$ cat src/rtl/data_mem_responder_pkg.sv
// ----------------------------------------------------------------------------
// data_mem_responder_pkg
// Shared definitions for the data memory responder:
//   - state_e               : responder FSM states (IDLE / WAIT / RESP)
//   - DEFAULT_DEPTH_WORDS   : default number of 32-bit storage words
//   - DEFAULT_WAIT_CYCLES   : default wait states between accept and response
//   - CNT_W                 : width of the wait-state counter (covers 0..15)
//   - addr_error()          : misalignment / out-of-range check for a byte address
// ----------------------------------------------------------------------------
package data_mem_responder_pkg;

    typedef enum logic [1:0] {
        ST_IDLE = 2'd0,
        ST_WAIT = 2'd1,
        ST_RESP = 2'd2
    } state_e;

    localparam int DEFAULT_DEPTH_WORDS = 64;
    localparam int DEFAULT_WAIT_CYCLES = 2;
    localparam int CNT_W               = 4;

    // A request is in error when it is not word aligned or its word index
    // falls beyond the implemented storage. The full 30-bit index is compared
    // so high address bits can never alias onto a real word.
    function automatic logic addr_error(input logic [31:0] addr, input int unsigned depth);
        logic [31:0] word_idx;
        word_idx   = {2'b00, addr[31:2]};
        addr_error = (addr[1:0] != 2'b00) || (word_idx >= 32'(depth));
    endfunction

endpackage

$ cat src/rtl/data_mem_responder_mem_array.sv
// ----------------------------------------------------------------------------
// mem_array
// Word storage for the data memory responder.
// Ports:
//   clk    in  : clock, writes on rising edge
//   rst_n  in  : asynchronous active-low clear of every word
//   we     in  : write enable
//   waddr  in  : write word index
//   wdata  in  : write data
//   raddr  in  : read word index
//   rdata  out : combinational read data at raddr
// ----------------------------------------------------------------------------
module mem_array #(
    parameter int DEPTH = 64,
    parameter int AW    = 6
) (
    input  logic          clk,
    input  logic          rst_n,
    input  logic          we,
    input  logic [AW-1:0] waddr,
    input  logic [31:0]   wdata,
    input  logic [AW-1:0] raddr,
    output logic [31:0]   rdata
);

    logic [31:0] mem_r [DEPTH];

    // Storage words: cleared on reset, single synchronous write port.
    always_ff @(posedge clk or negedge rst_n) begin
        if (!rst_n) begin
            for (int i = 0; i < DEPTH; i++) begin
                mem_r[i] <= 32'h0000_0000;
            end
        end else if (we) begin
            mem_r[waddr] <= wdata;
        end
    end

    // DEPTH is a power of two, so every raddr value addresses a real word.
    assign rdata = mem_r[raddr];

endmodule

$ cat src/rtl/data_mem_responder.sv
// ----------------------------------------------------------------------------
// data_mem_responder
// Single-outstanding load/store responder in front of a word memory.
// A request is accepted in IDLE, held for WAIT_CYCLES wait states, and
// answered with a one-cycle response pulse. Stores commit on the edge that
// leaves the response cycle; erroneous requests never touch storage.
// Ports:
//   clk        in  : clock
//   reset      in  : asynchronous active-low reset
//   req_valid  in  : request present
//   req_ready  out : responder idle and able to accept
//   req_write  in  : 1 = store, 0 = load
//   req_addr   in  : byte address
//   req_wdata  in  : store data
//   rsp_valid  out : one-cycle response pulse
//   rsp_rdata  out : load data (0 for stores and errors)
//   rsp_err    out : misaligned or out-of-range request
//   busy       out : a request is outstanding
// ----------------------------------------------------------------------------
module data_mem_responder
    import data_mem_responder_pkg::*;
#(
    parameter int DEPTH_WORDS = DEFAULT_DEPTH_WORDS,
    parameter int WAIT_CYCLES = DEFAULT_WAIT_CYCLES
) (
    input  logic        clk,
    input  logic        reset,
    input  logic        req_valid,
    output logic        req_ready,
    input  logic        req_write,
    input  logic [31:0] req_addr,
    input  logic [31:0] req_wdata,
    output logic        rsp_valid,
    output logic [31:0] rsp_rdata,
    output logic        rsp_err,
    output logic        busy
);

    localparam int AW = $clog2(DEPTH_WORDS);
    localparam logic [CNT_W-1:0] WAIT_LOAD =
        (WAIT_CYCLES > 0) ? CNT_W'(WAIT_CYCLES - 1) : {CNT_W{1'b0}};

    state_e           state_r;
    logic [CNT_W-1:0] wait_cnt_r;
    logic             cap_write_r;
    logic [31:0]      cap_addr_r;
    logic [31:0]      cap_wdata_r;

    logic             sel_write_s;
    logic [31:0]      sel_addr_s;
    logic             sel_err_s;
    logic [31:0]      load_data_s;
    logic             mem_we_s;
    logic [31:0]      mem_rdata_s;

    // Select the request being answered: live inputs in IDLE (needed when
    // WAIT_CYCLES=0 and the response is formed at the handshake edge),
    // otherwise the captured request.
    always_comb begin
        sel_write_s = 1'b0;
        sel_addr_s  = 32'h0000_0000;
        if (state_r == ST_IDLE) begin
            sel_write_s = req_write;
            sel_addr_s  = req_addr;
        end else begin
            sel_write_s = cap_write_r;
            sel_addr_s  = cap_addr_r;
        end
    end

    // Response data and store enable derived from the selected request.
    always_comb begin
        sel_err_s = addr_error(sel_addr_s, DEPTH_WORDS);
        if (!sel_write_s && !sel_err_s) begin
            load_data_s = mem_rdata_s;
        end else begin
            load_data_s = 32'h0000_0000;
        end
        mem_we_s = (state_r == ST_RESP) && cap_write_r
                   && !addr_error(cap_addr_r, DEPTH_WORDS);
    end

    mem_array #(
        .DEPTH (DEPTH_WORDS),
        .AW    (AW)
    ) u_mem (
        .clk   (clk),
        .rst_n (reset),
        .we    (mem_we_s),
        .waddr (cap_addr_r[AW+1:2]),
        .wdata (cap_wdata_r),
        .raddr (sel_addr_s[AW+1:2]),
        .rdata (mem_rdata_s)
    );

    // Responder FSM with registered handshake and response outputs.
    always_ff @(posedge clk or negedge reset) begin
        if (!reset) begin
            state_r     <= ST_IDLE;
            wait_cnt_r  <= {CNT_W{1'b0}};
            cap_write_r <= 1'b0;
            cap_addr_r  <= 32'h0000_0000;
            cap_wdata_r <= 32'h0000_0000;
            req_ready   <= 1'b1;
            rsp_valid   <= 1'b0;
            rsp_err     <= 1'b0;
            rsp_rdata   <= 32'h0000_0000;
            busy        <= 1'b0;
        end else begin
            case (state_r)
                ST_IDLE: begin
                    if (req_valid && req_ready) begin
                        cap_write_r <= req_write;
                        cap_addr_r  <= req_addr;
                        cap_wdata_r <= req_wdata;
                        req_ready   <= 1'b0;
                        busy        <= 1'b1;
                        if (WAIT_CYCLES == 0) begin
                            state_r   <= ST_RESP;
                            rsp_valid <= 1'b1;
                            rsp_err   <= sel_err_s;
                            rsp_rdata <= load_data_s;
                        end else begin
                            state_r    <= ST_WAIT;
                            wait_cnt_r <= WAIT_LOAD;
                        end
                    end else begin
                        req_ready <= 1'b1;
                        busy      <= 1'b0;
                    end
                end
                ST_WAIT: begin
                    if (wait_cnt_r == {CNT_W{1'b0}}) begin
                        state_r   <= ST_RESP;
                        rsp_valid <= 1'b1;
                        rsp_err   <= sel_err_s;
                        rsp_rdata <= load_data_s;
                    end else begin
                        wait_cnt_r <= wait_cnt_r - CNT_W'(1);
                    end
                end
                ST_RESP: begin
                    // The store (if any) commits on this edge via mem_we_s.
                    state_r   <= ST_IDLE;
                    req_ready <= 1'b1;
                    busy      <= 1'b0;
                    rsp_valid <= 1'b0;
                    rsp_err   <= 1'b0;
                    rsp_rdata <= 32'h0000_0000;
                end
                default: begin
                    state_r    <= ST_IDLE;
                    wait_cnt_r <= {CNT_W{1'b0}};
                    req_ready  <= 1'b1;
                    busy       <= 1'b0;
                    rsp_valid  <= 1'b0;
                    rsp_err    <= 1'b0;
                    rsp_rdata  <= 32'h0000_0000;
                end
            endcase
        end
    end

endmodule
$ cat config.mk
export PLATFORM = ihp-sg13g2
export DESIGN_NAME = data_mem_responder
export DESIGN_NICKNAME = d
export VERILOG_FILES = /design/src/rtl/data_mem_responder_pkg.sv /design/src/rtl/data_mem_responder_mem_array.sv /design/src/rtl/data_mem_responder.sv
export SDC_FILE = /design/constraint.sdc
export NUM_CORES = 2
export LEC_CHECK = 0
export ABC_AREA = 1
export BUFFER_PORTS_ARGS = -buffer_cell sg13g2_buf_1
export CORE_ASPECT_RATIO = 0.6
export CORE_MARGIN = 20
export CORE_UTILIZATION = 45
export CTS_BUF_LIST = sg13g2_buf_16
export DETAILED_ROUTE_END_ITERATION = 10
export GPL_TIMING_DRIVEN = 0
export SLEW_MARGIN = 25
export SYNTH_ARGS = -nofsm -noshare
export SYNTH_HDL_FRONTEND = slang
export SYNTH_SLANG_ARGS = --single-unit
export TNS_END_PERCENT = 10
$ cat constraint.sdc
create_clock -name clk -period 3.12 [get_ports clk]
set_input_delay 0.156 -clock clk [delete_from_list [all_inputs] [get_ports clk]]
set_output_delay 0.156 -clock clk [all_outputs]
set_load 0.02 [all_outputs]
$ cat ihp-sg13g2_excerpts/config.mk
# Excerpt of ihp-sg13g2/config.mk
# A value set with ?= is a default, which the design's own settings replace.
export DONT_USE_CELLS += \
sg13g2_lgcp_1 \
sg13g2_sighold \
sg13g2_slgcp_1 \
sg13g2_dfrbp_2
export MIN_ROUTING_LAYER    ?= Metal2
export MAX_ROUTING_LAYER    ?= Metal5
$ cat ihp-sg13g2_excerpts/tech.lef
# Excerpt of ihp-sg13g2/lef/sg13g2_tech.lef
LAYER Metal2
  TYPE ROUTING ;
  DIRECTION VERTICAL ;
  PITCH 0.48 ;
  WIDTH 0.20 ;
END Metal2
LAYER Metal3
  TYPE ROUTING ;
  DIRECTION HORIZONTAL ;
  PITCH 0.42 ;
  WIDTH 0.20 ;
END Metal3
LAYER Metal4
  TYPE ROUTING ;
  DIRECTION VERTICAL ;
  PITCH 0.48 ;
  WIDTH 0.20 ;
END Metal4
LAYER Metal5
  TYPE ROUTING ;
  DIRECTION HORIZONTAL ;
  PITCH 0.42 ;
  WIDTH 0.20 ;
END Metal5
# Excerpt of ihp-sg13g2/lef/sg13g2_stdcell.lef
SITE CoreSite
  CLASS CORE ;
  SIZE 0.48 BY 3.78 ;
END CoreSite
$ cat ihp-sg13g2_excerpts/setRC.tcl
# Excerpt of ihp-sg13g2/setRC.tcl
# Resistance in kohm and capacitance in pF, per um of wire. Final timing uses extracted values instead.
set_layer_rc -layer Metal2 -resistance 2.53519E-03 -capacitance 1.69121E-04
set_layer_rc -layer Metal3 -resistance 1.54329E-03 -capacitance 1.82832E-04
set_layer_rc -layer Metal4 -resistance 6.31424E-04 -capacitance 1.66454E-04
set_layer_rc -layer Metal5 -resistance 6.84051E-04 -capacitance 8.57431E-05
set_wire_rc -signal -resistance 2.07259E-03 -capacitance 1.73072E-04
set_wire_rc -clock -resistance 2.48603E-03 -capacitance 1.44812E-04
$ cat ihp-sg13g2_excerpts/cells.lib
/* Parts of the Liberty data used for synthesis and timing (excerpt, values as in the source).
   Cells: for some kinds of gate, the type with the most instances after synthesis. It also covers
   part of the worst setup path after layout. Some of that path's arcs have their delay table, in
   full. The other tables are samples, cut to their first index points. Other cells, attributes and
   tables are omitted. */
/* ihp-sg13g2/lib/sg13g2_stdcell_typ_1p20V_25C.lib */
library (sg13g2_stdcell_typ_1p20V_25C) {
  delay_model : table_lookup;
  capacitive_load_unit (1,pf);
  leakage_power_unit : "1pW";
  time_unit : "1ns";
  voltage_unit : "1V";
  nom_temperature : 25;
  nom_voltage : 1.2;
  operating_conditions (sg13g2_stdcell_typ_1p20V_25C) {
    process : 1;
    temperature : 25;
    voltage : 1.2;
  }
  lu_table_template (TIMING_DELAY_7x7ds1) {
    variable_1 : input_net_transition;
    variable_2 : total_output_net_capacitance;
  }
  power_lut_template (passive_POWER_7x1ds1) {
    variable_1 : input_transition_time;
  }
  cell (sg13g2_buf_4) {
    area : 14.5152;
    pin (X) {
      direction : "output";
      function : "A";
      max_capacitance : 1.2;
      timing () {
        related_pin : "A";
        timing_sense : positive_unate;
        timing_type : combinational;
        cell_rise (TIMING_DELAY_7x7ds1) {
          index_1 ("0.0186, 0.0966, 0.174, 0.3294, 0.6408, 1.263, 2.5074");
          index_2 ("0.001, 0.0936, 0.156, 0.2592, 0.432, 0.72, 1.2");
          values ( \
            "0.0708627, 0.146472, 0.190494, 0.262318, 0.382614, 0.582578, 0.915767", \
            "0.112562, 0.189354, 0.233147, 0.305124, 0.425221, 0.625319, 0.958699", \
            "0.142069, 0.221334, 0.264958, 0.336668, 0.456993, 0.657009, 0.989728", \
            "0.186016, 0.270647, 0.313167, 0.384914, 0.504516, 0.704125, 1.03711", \
            "0.250398, 0.343617, 0.387176, 0.458528, 0.576566, 0.774763, 1.10751", \
            "0.343592, 0.452729, 0.497676, 0.567669, 0.685707, 0.882699, 1.21466", \
            "0.476174, 0.609273, 0.659483, 0.731131, 0.84833, 1.04444, 1.3752" \
          );
        }
      }
    }
    pin (A) {
      direction : "input";
      capacitance : 0.00370215;
      rise_capacitance : 0.0038592;
      fall_capacitance : 0.00354511;
    }
  }
  cell (sg13g2_dfrbpq_1) {
    area : 48.9888;
    cell_leakage_power : 510.516;
    pin (Q) {
      direction : "output";
      function : "IQ";
      max_capacitance : 0.3;
    }
    pin (CLK) {
      direction : "input";
      capacitance : 0.00276968;
      rise_capacitance : 0.00296935;
      fall_capacitance : 0.00253673;
      internal_power () {
        rise_power (passive_POWER_7x1ds1) {
          index_1 ("0.0186, 0.0966, 0.174");
          values ( \
            "0.0110468, 0.0106605, 0.0106869" \
          );
        }
      }
    }
    pin (D) {
      direction : "input";
      capacitance : 0.00141962;
      rise_capacitance : 0.00140953;
      fall_capacitance : 0.00142972;
    }
    pin (RESET_B) {
      direction : "input";
      capacitance : 0.00508666;
      rise_capacitance : 0.00509659;
      fall_capacitance : 0.00507838;
    }
    ff (IQ,IQN) {
      clear : "RESET_B'";
      clocked_on : "CLK";
      next_state : "D";
    }
  }
  cell (sg13g2_nand2_1) {
    area : 7.2576;
    cell_leakage_power : 81.2456;
    pin (Y) {
      direction : "output";
      function : "!(A*B)";
      max_capacitance : 0.3;
    }
    pin (A) {
      direction : "input";
      capacitance : 0.00288593;
      rise_capacitance : 0.00292764;
      fall_capacitance : 0.00284422;
    }
    pin (B) {
      direction : "input";
      capacitance : 0.00297812;
      rise_capacitance : 0.00309603;
      fall_capacitance : 0.0028602;
    }
  }
  cell (sg13g2_nand3_1) {
    area : 9.072;
    pin (Y) {
      direction : "output";
      function : "!(A*B*C)";
      max_capacitance : 0.3;
      timing () {
        related_pin : "C";
        timing_sense : negative_unate;
        timing_type : combinational;
        cell_rise (TIMING_DELAY_7x7ds1) {
          index_1 ("0.0186, 0.0966, 0.174, 0.3294, 0.6408, 1.263, 2.5074");
          index_2 ("0.001, 0.0234, 0.039, 0.0648, 0.108, 0.18, 0.3");
          values ( \
            "0.0313866, 0.0958941, 0.139441, 0.211636, 0.330721, 0.53022, 0.861751", \
            "0.0617536, 0.139592, 0.184045, 0.255866, 0.375537, 0.575159, 0.906614", \
            "0.0792797, 0.175198, 0.224006, 0.298042, 0.417999, 0.617091, 0.948859", \
            "0.102656, 0.231595, 0.291776, 0.376799, 0.503878, 0.705288, 1.03718", \
            "0.132787, 0.314283, 0.394878, 0.504831, 0.656829, 0.876483, 1.21634", \
            "0.167397, 0.421963, 0.536974, 0.685804, 0.887002, 1.15827, 1.54223", \
            "0.202573, 0.555001, 0.719473, 0.935239, 1.21367, 1.58174, 2.07117" \
          );
        }
      }
    }
    pin (A) {
      direction : "input";
      capacitance : 0.00287977;
      rise_capacitance : 0.00291574;
      fall_capacitance : 0.0028438;
    }
    pin (B) {
      direction : "input";
      capacitance : 0.00300949;
      rise_capacitance : 0.00311491;
      fall_capacitance : 0.00290407;
    }
    pin (C) {
      direction : "input";
      capacitance : 0.00297917;
      rise_capacitance : 0.00310025;
      fall_capacitance : 0.00285809;
    }
  }
  cell (sg13g2_nor2_2) {
    area : 10.8864;
    pin (Y) {
      direction : "output";
      function : "!(A+B)";
      max_capacitance : 0.3;
      timing () {
        related_pin : "A";
        timing_sense : negative_unate;
        timing_type : combinational;
        cell_rise (TIMING_DELAY_7x7ds1) {
          index_1 ("0.0186, 0.0966, 0.174, 0.3294, 0.6408, 1.263, 2.5074");
          index_2 ("0.001, 0.0234, 0.039, 0.0648, 0.108, 0.18, 0.3");
          values ( \
            "0.0393946, 0.106203, 0.15156, 0.226241, 0.351065, 0.55913, 0.905332", \
            "0.0627281, 0.136898, 0.183051, 0.258155, 0.383367, 0.591488, 0.938075", \
            "0.0745904, 0.16073, 0.209575, 0.286174, 0.411712, 0.620061, 0.966714", \
            "0.0886413, 0.198483, 0.254663, 0.338018, 0.468399, 0.678387, 1.02547", \
            "0.103554, 0.253653, 0.325128, 0.424193, 0.570256, 0.792368, 1.14477", \
            "0.12346, 0.326083, 0.422011, 0.551189, 0.728166, 0.984079, 1.36435", \
            "0.151259, 0.4223, 0.551574, 0.725507, 0.961217, 1.27751, 1.72753" \
          );
        }
      }
    }
    pin (A) {
      direction : "input";
      capacitance : 0.00580332;
      rise_capacitance : 0.0057576;
      fall_capacitance : 0.00584904;
    }
    pin (B) {
      direction : "input";
      capacitance : 0.00560432;
      rise_capacitance : 0.00575112;
      fall_capacitance : 0.00545751;
    }
  }
  cell (sg13g2_o21ai_1) {
    area : 9.072;
    cell_leakage_power : 126.64;
    pin (Y) {
      direction : "output";
      function : "!((A1+A2)*B1)";
      max_capacitance : 0.3;
    }
    pin (A1) {
      direction : "input";
      capacitance : 0.00337155;
      rise_capacitance : 0.00346418;
      fall_capacitance : 0.00327892;
    }
    pin (A2) {
      direction : "input";
      capacitance : 0.0033406;
      rise_capacitance : 0.00352754;
      fall_capacitance : 0.00315366;
    }
    pin (B1) {
      direction : "input";
      capacitance : 0.00320963;
      rise_capacitance : 0.00329962;
      fall_capacitance : 0.00311964;
    }
  }
}
## Use of the excerpt's cells after synthesis

Instances and area:

| cell type | number | area (um^2) |
|---|---|---|
| nand2_1 | 3220 | 23369.5 |
| dfrbpq_1 | 2155 | 105570.9 |
| o21ai_1 | 2132 | 19341.5 |
| nand3_1 | 1858 | 16855.8 |
| buf_4 | 185 | 2685.3 |
| nor2_2 | 9 | 98.0 |
| other types (20) | 2505 | 33339.6 |
| total | 12064 | 201260.5 |

## Worst setup path after layout, arc by arc

Extracted parasitics: loads include the wires, and delays are computed at the effective capacitance, not at the whole load.

- Path type: reg-to-reg
- Clock arrival at the launching flip-flop: 0.4590 ns

Arcs:

| cell type | timing arc | edge in and out | wire delay to the input (ns) | input slew (ns) | load capacitance (pF) | cell delay (ns) | output arrival (ns) |
|---|---|---|---|---|---|---|---|
| dfrbpq_2 | CLK -> Q | rise -> fall | 0.0000 | 0.0250 | 0.0309 | 0.2102 | 0.6692 |
| nor2_2 | A -> Y | fall -> rise | 0.0007 | 0.0600 | 0.0201 | 0.1120 | 0.7819 |
| buf_8 | A -> X | rise -> rise | 0.0002 | 0.1022 | 0.0468 | 0.1135 | 0.8955 |
| buf_16 | A -> X | rise -> rise | 0.0005 | 0.0385 | 0.0538 | 0.0758 | 0.9718 |
| buf_1 | A -> X | rise -> rise | 0.0007 | 0.0274 | 0.0089 | 0.0765 | 1.0491 |
| a21oi_1 | A2 -> Y | rise -> fall | 0.0001 | 0.0448 | 0.0036 | 0.0649 | 1.1140 |
| buf_2 | A -> X | fall -> fall | 0.0000 | 0.0510 | 0.0828 | 0.1750 | 1.2890 |
| inv_1 | A -> Y | fall -> rise | 0.0065 | 0.1357 | 0.0108 | 0.0884 | 1.3838 |
| buf_2 | A -> X | rise -> rise | 0.0001 | 0.0712 | 0.0350 | 0.1337 | 1.5177 |
| buf_4 | A -> X | rise -> rise | 0.0005 | 0.0810 | 0.0817 | 0.1680 | 1.6862 |
| buf_4 | A -> X | rise -> rise | 0.0004 | 0.0974 | 0.2205 | 0.2708 | 1.9574 |
| buf_4 | A -> X | rise -> rise | 0.0168 | 0.2337 | 0.1086 | 0.2460 | 2.2203 |
| buf_4 | A -> X | rise -> rise | 0.0006 | 0.1216 | 0.1472 | 0.2340 | 2.4549 |
| nand3_1 | C -> Y | rise -> fall | 0.0050 | 0.1586 | 0.1005 | 0.7009 | 3.1608 |
| nand3_1 | C -> Y | fall -> rise | 0.0093 | 0.8280 | 0.0213 | 0.3274 | 3.4975 |
| nand3_1 | A -> Y | rise -> fall | 0.0008 | 0.2692 | 0.0450 | 0.4248 | 3.9230 |
| nand2_2 | B -> Y | fall -> rise | 0.0024 | 0.4000 | 0.0039 | 0.0920 | 4.0174 |

- Arrival time: 4.0174 ns
- Required time: 3.4532 ns
- Slack: -0.5641 ns

==> flow_summary.ini <==
[sta]
fin_crit_sh = 1.18
drv_slew = 0
fmax_ghz = 0.271
final.setup.tns_ns = -8.65
min_period_ns = 3.68
finalHoldViolCount = 0
setup_viol = 52
worstMarginPinSlew_ns = 1.18
worst_slack_ns = -0.564
skew_ns = 0.0249
rsz0062_at_grt = yes
slew_headroom = 0.531
fanout_violations = 32

[critical_path]
crit_top_cell = buf_4
crit_chain = nor2_2 -> buf_8 -> buf_16 -> buf_1 -> a21oi_1 -> buf_2 -> inv_1 -> buf_2 -> buf_4 -> buf_4 -> buf_4 -> buf_4 -> nand3_1 -> nand3_1 -> nand3_1 -> nand2_2
start_kind = register
crit_fanout = 8
crit_type = register to register
cp_slowest_stage_delay_ns = 0.70
required_ns = 3.45
rr_endpoint = rsp_rdata[8]
ff2ff_path_depth = 16
regToRegSetupSlack_ns = -0.56
timing.rr.start = state_r[1]
cp_slowest_cell = nand3_1
worstSetupEndpointType = register
arrival_ns = 4.02

[logic_synthesis]
syn_area_per_cell_um2 = 16.7
yosysWarnings = 1
ys_seq_elements = 2155
syn_inst = 12100
seq_area_frac_synth = 0.525
synthesis.nets = 12100
synth_cell_types = 26
synth-main-ff-cell = dfrbpq_1
synth.cell_area_um2 = 201000
yosys.area.top_type = dfrbpq_1
synth_top_area_frac = 0.525
synthTopCellsByArea = dfrbpq_1 (52%), nand2_1 (12%), o21ai_1 (9.6%), nand3_1 (8.4%), buf_8 (7.5%)

[status]
outcome = complete, but fails checks
violations = fanout limit, setup timing

[clock_network]
cts_root_buf = buf_16
cts.clk_slew.worst_paths_ns = 0.03
insertion_delay_ns = 0.47
cts_tree = done
cts_max_level = 6
cts_buffers = 343
cts_buffer_depth = 4
cts.sinks = 2155

[routing]
wl_metal3_um = 494000
drt_iter0_markers = 24600
ant_nets = 0
drc = 0
wl_per_cell_um = 85.3
finalWirelength_um = 1220000
vias = 127000
viasPerCell = 8.89
wl_metal2_um = 301000
metal4_length_um = 188000
firstDrtPassIters = 8

[global_routing]
grt_use_total = 0.297
grt_max_degree = 9
grt_pass1_wl_um = 1480000
grt_overflow = 0
grt_pass1_vias = 108000
antenna_found_initial = 41

[power]
p_leak_uw = 14.8
finalPower_uw = 145000
powerDensity_nw_per_um2 = 611
peakVddDrop_mv = 71.0

[floorplan]
tap_cells = 0
initial_core_util = 0.454
dieHeight_um = 558
io_pins = 104
placement_rows = 136
dieArea_um2 = 504000
dieWidth_um = 903
core_um2 = 444000

[flow_run]
max-cap-violations = 0

[placement]
dpl.hpwl_um = 980000
io_buffers = 103
pre_cts_ws_ns = -3.25
dp.cells = 13600
gp_congestion = 0.820
place_area_um2 = 213000

[min_path]
hold_end = cap_write_r
hold_start = req_write
whs_path_depth = 4
hold_class = input pin to register

[cells_and_area]
final_cell_mix = nand2_1 (3213), dfrbpq_1 (2153), o21ai_1 (2132)
final_nets = 14200
fillers = 23900
multi_input_area_um2 = 72000
ff_latch_area_um2 = 106000
drive_gt1_frac = 0.128
syn_to_final_growth_pct = 17.5
final_common_cell = nand2_1
post-route-cell-area_um2 = 236000
stdcell_count = 14300
[how the worst max path moves through the flow]
| stage | startpoint | end | slack (ns) | cells after the start |
|---|---|---|---|---|
| 3_5_place_dp | state_r[0] | rsp_rdata[11] | -3.25 | 21 |
| 3_3_place_gp | reset | u_mem.mem_r[712] | -50.86 | 1 |
| 4_1_cts | state_r[1] | rsp_rdata[11] | -0.22 | 21 |
| 5_1_grt | state_r[1] | rsp_rdata[9] | -0.04 | 15 |
| 6_report | state_r[1] | rsp_rdata[8] | -0.56 | 16 |
| 2_1_floorplan | state_r[0] | rsp_rdata[3] | 1.57 | 19 |
[power breakdown]
part	total, uW	switching [uW]	internal, uW
Sequential	38100	134	37900
Clock	28300	9950	18400
Combinational	78200	61100	17100
Total	145000	71200	73300
[metrics by stage]
stage | hold slack (ns) | util
3_5_place_dp | 0.278 | 0.480
4_1_cts | 0.0857 | 0.531
6_report | 0.251 | 0.533
3_3_place_gp | 0.259 | 0.455
5_1_grt | 0.104 | 0.532
2_1_floorplan | 0.249 | -
[timing repair]
item	in CTS	in global routing
pin swaps	69	18
hold buffers	66	0
resized for setup	612	70
setup buffers	74	0
setup endpoints to repair	32	31
endpoints found under the hold margin	69	0
[layer usage]
metal / vias up / track usage / part of all wire
Metal5: - / 0.178 / 0.19
Metal4: 7206 / 0.0949 / 0.15
Metal3: 17200 / 0.479 / 0.40
Metal2: 56900 / 0.421 / 0.25
Metal1: 46000 / - / -
[cell type report]
cell class                      count  share of cell area
Antenna cell                      138             0.00318
Timing Repair Buffer             1722              0.0679
Clock buffer                      394              0.0756
Inverter                          189             0.00441
Sequential cell                  2155               0.447
Multi-Input combinational cell   8535               0.304
Buffer                           1183              0.0981
[kinds of logic after synthesis]
group,share of synthesized area
and+or+nand+nor,0.253
buffers and inverters,0.118
muxes,0.00198
AOI/OAI and AO/OA,0.102
DFF,0.525
[critical path, delay by kind of cell, from the launching register on]
kind                   cells  cell delay, ns
and+or+nand+nor            5            1.65
DFF                        1            0.21
buffers and inverters     10            1.58
AOI/OAI and AO/OA          1            0.06
[state kept, by name, indices dropped and copies added (netlist names), 2 cells and up]
signal / count
u_mem.mem_r: 2048
cap_addr_r: 32
cap_wdata_r: 32
rsp_rdata: 32
wait_cnt_r: 4
state_r: 2
[cell usage after synthesis (45+ instances only)]
| cell | number |
|---|---|
| nand2_1 | 3220 |
| dfrbpq_1 | 2155 |
| o21ai_1 | 2132 |
| nand3_1 | 1858 |
| nand2b_1 | 1003 |
| buf_8 | 637 |
| buf_1 | 252 |
| buf_4 | 185 |
| inv_1 | 185 |
| a21oi_1 | 129 |
| nand2_2 | 87 |
| buf_16 | 60 |
| buf_2 | 51 |
| nor2_1 | 45 |
Power figures use the tool's default switching activity.
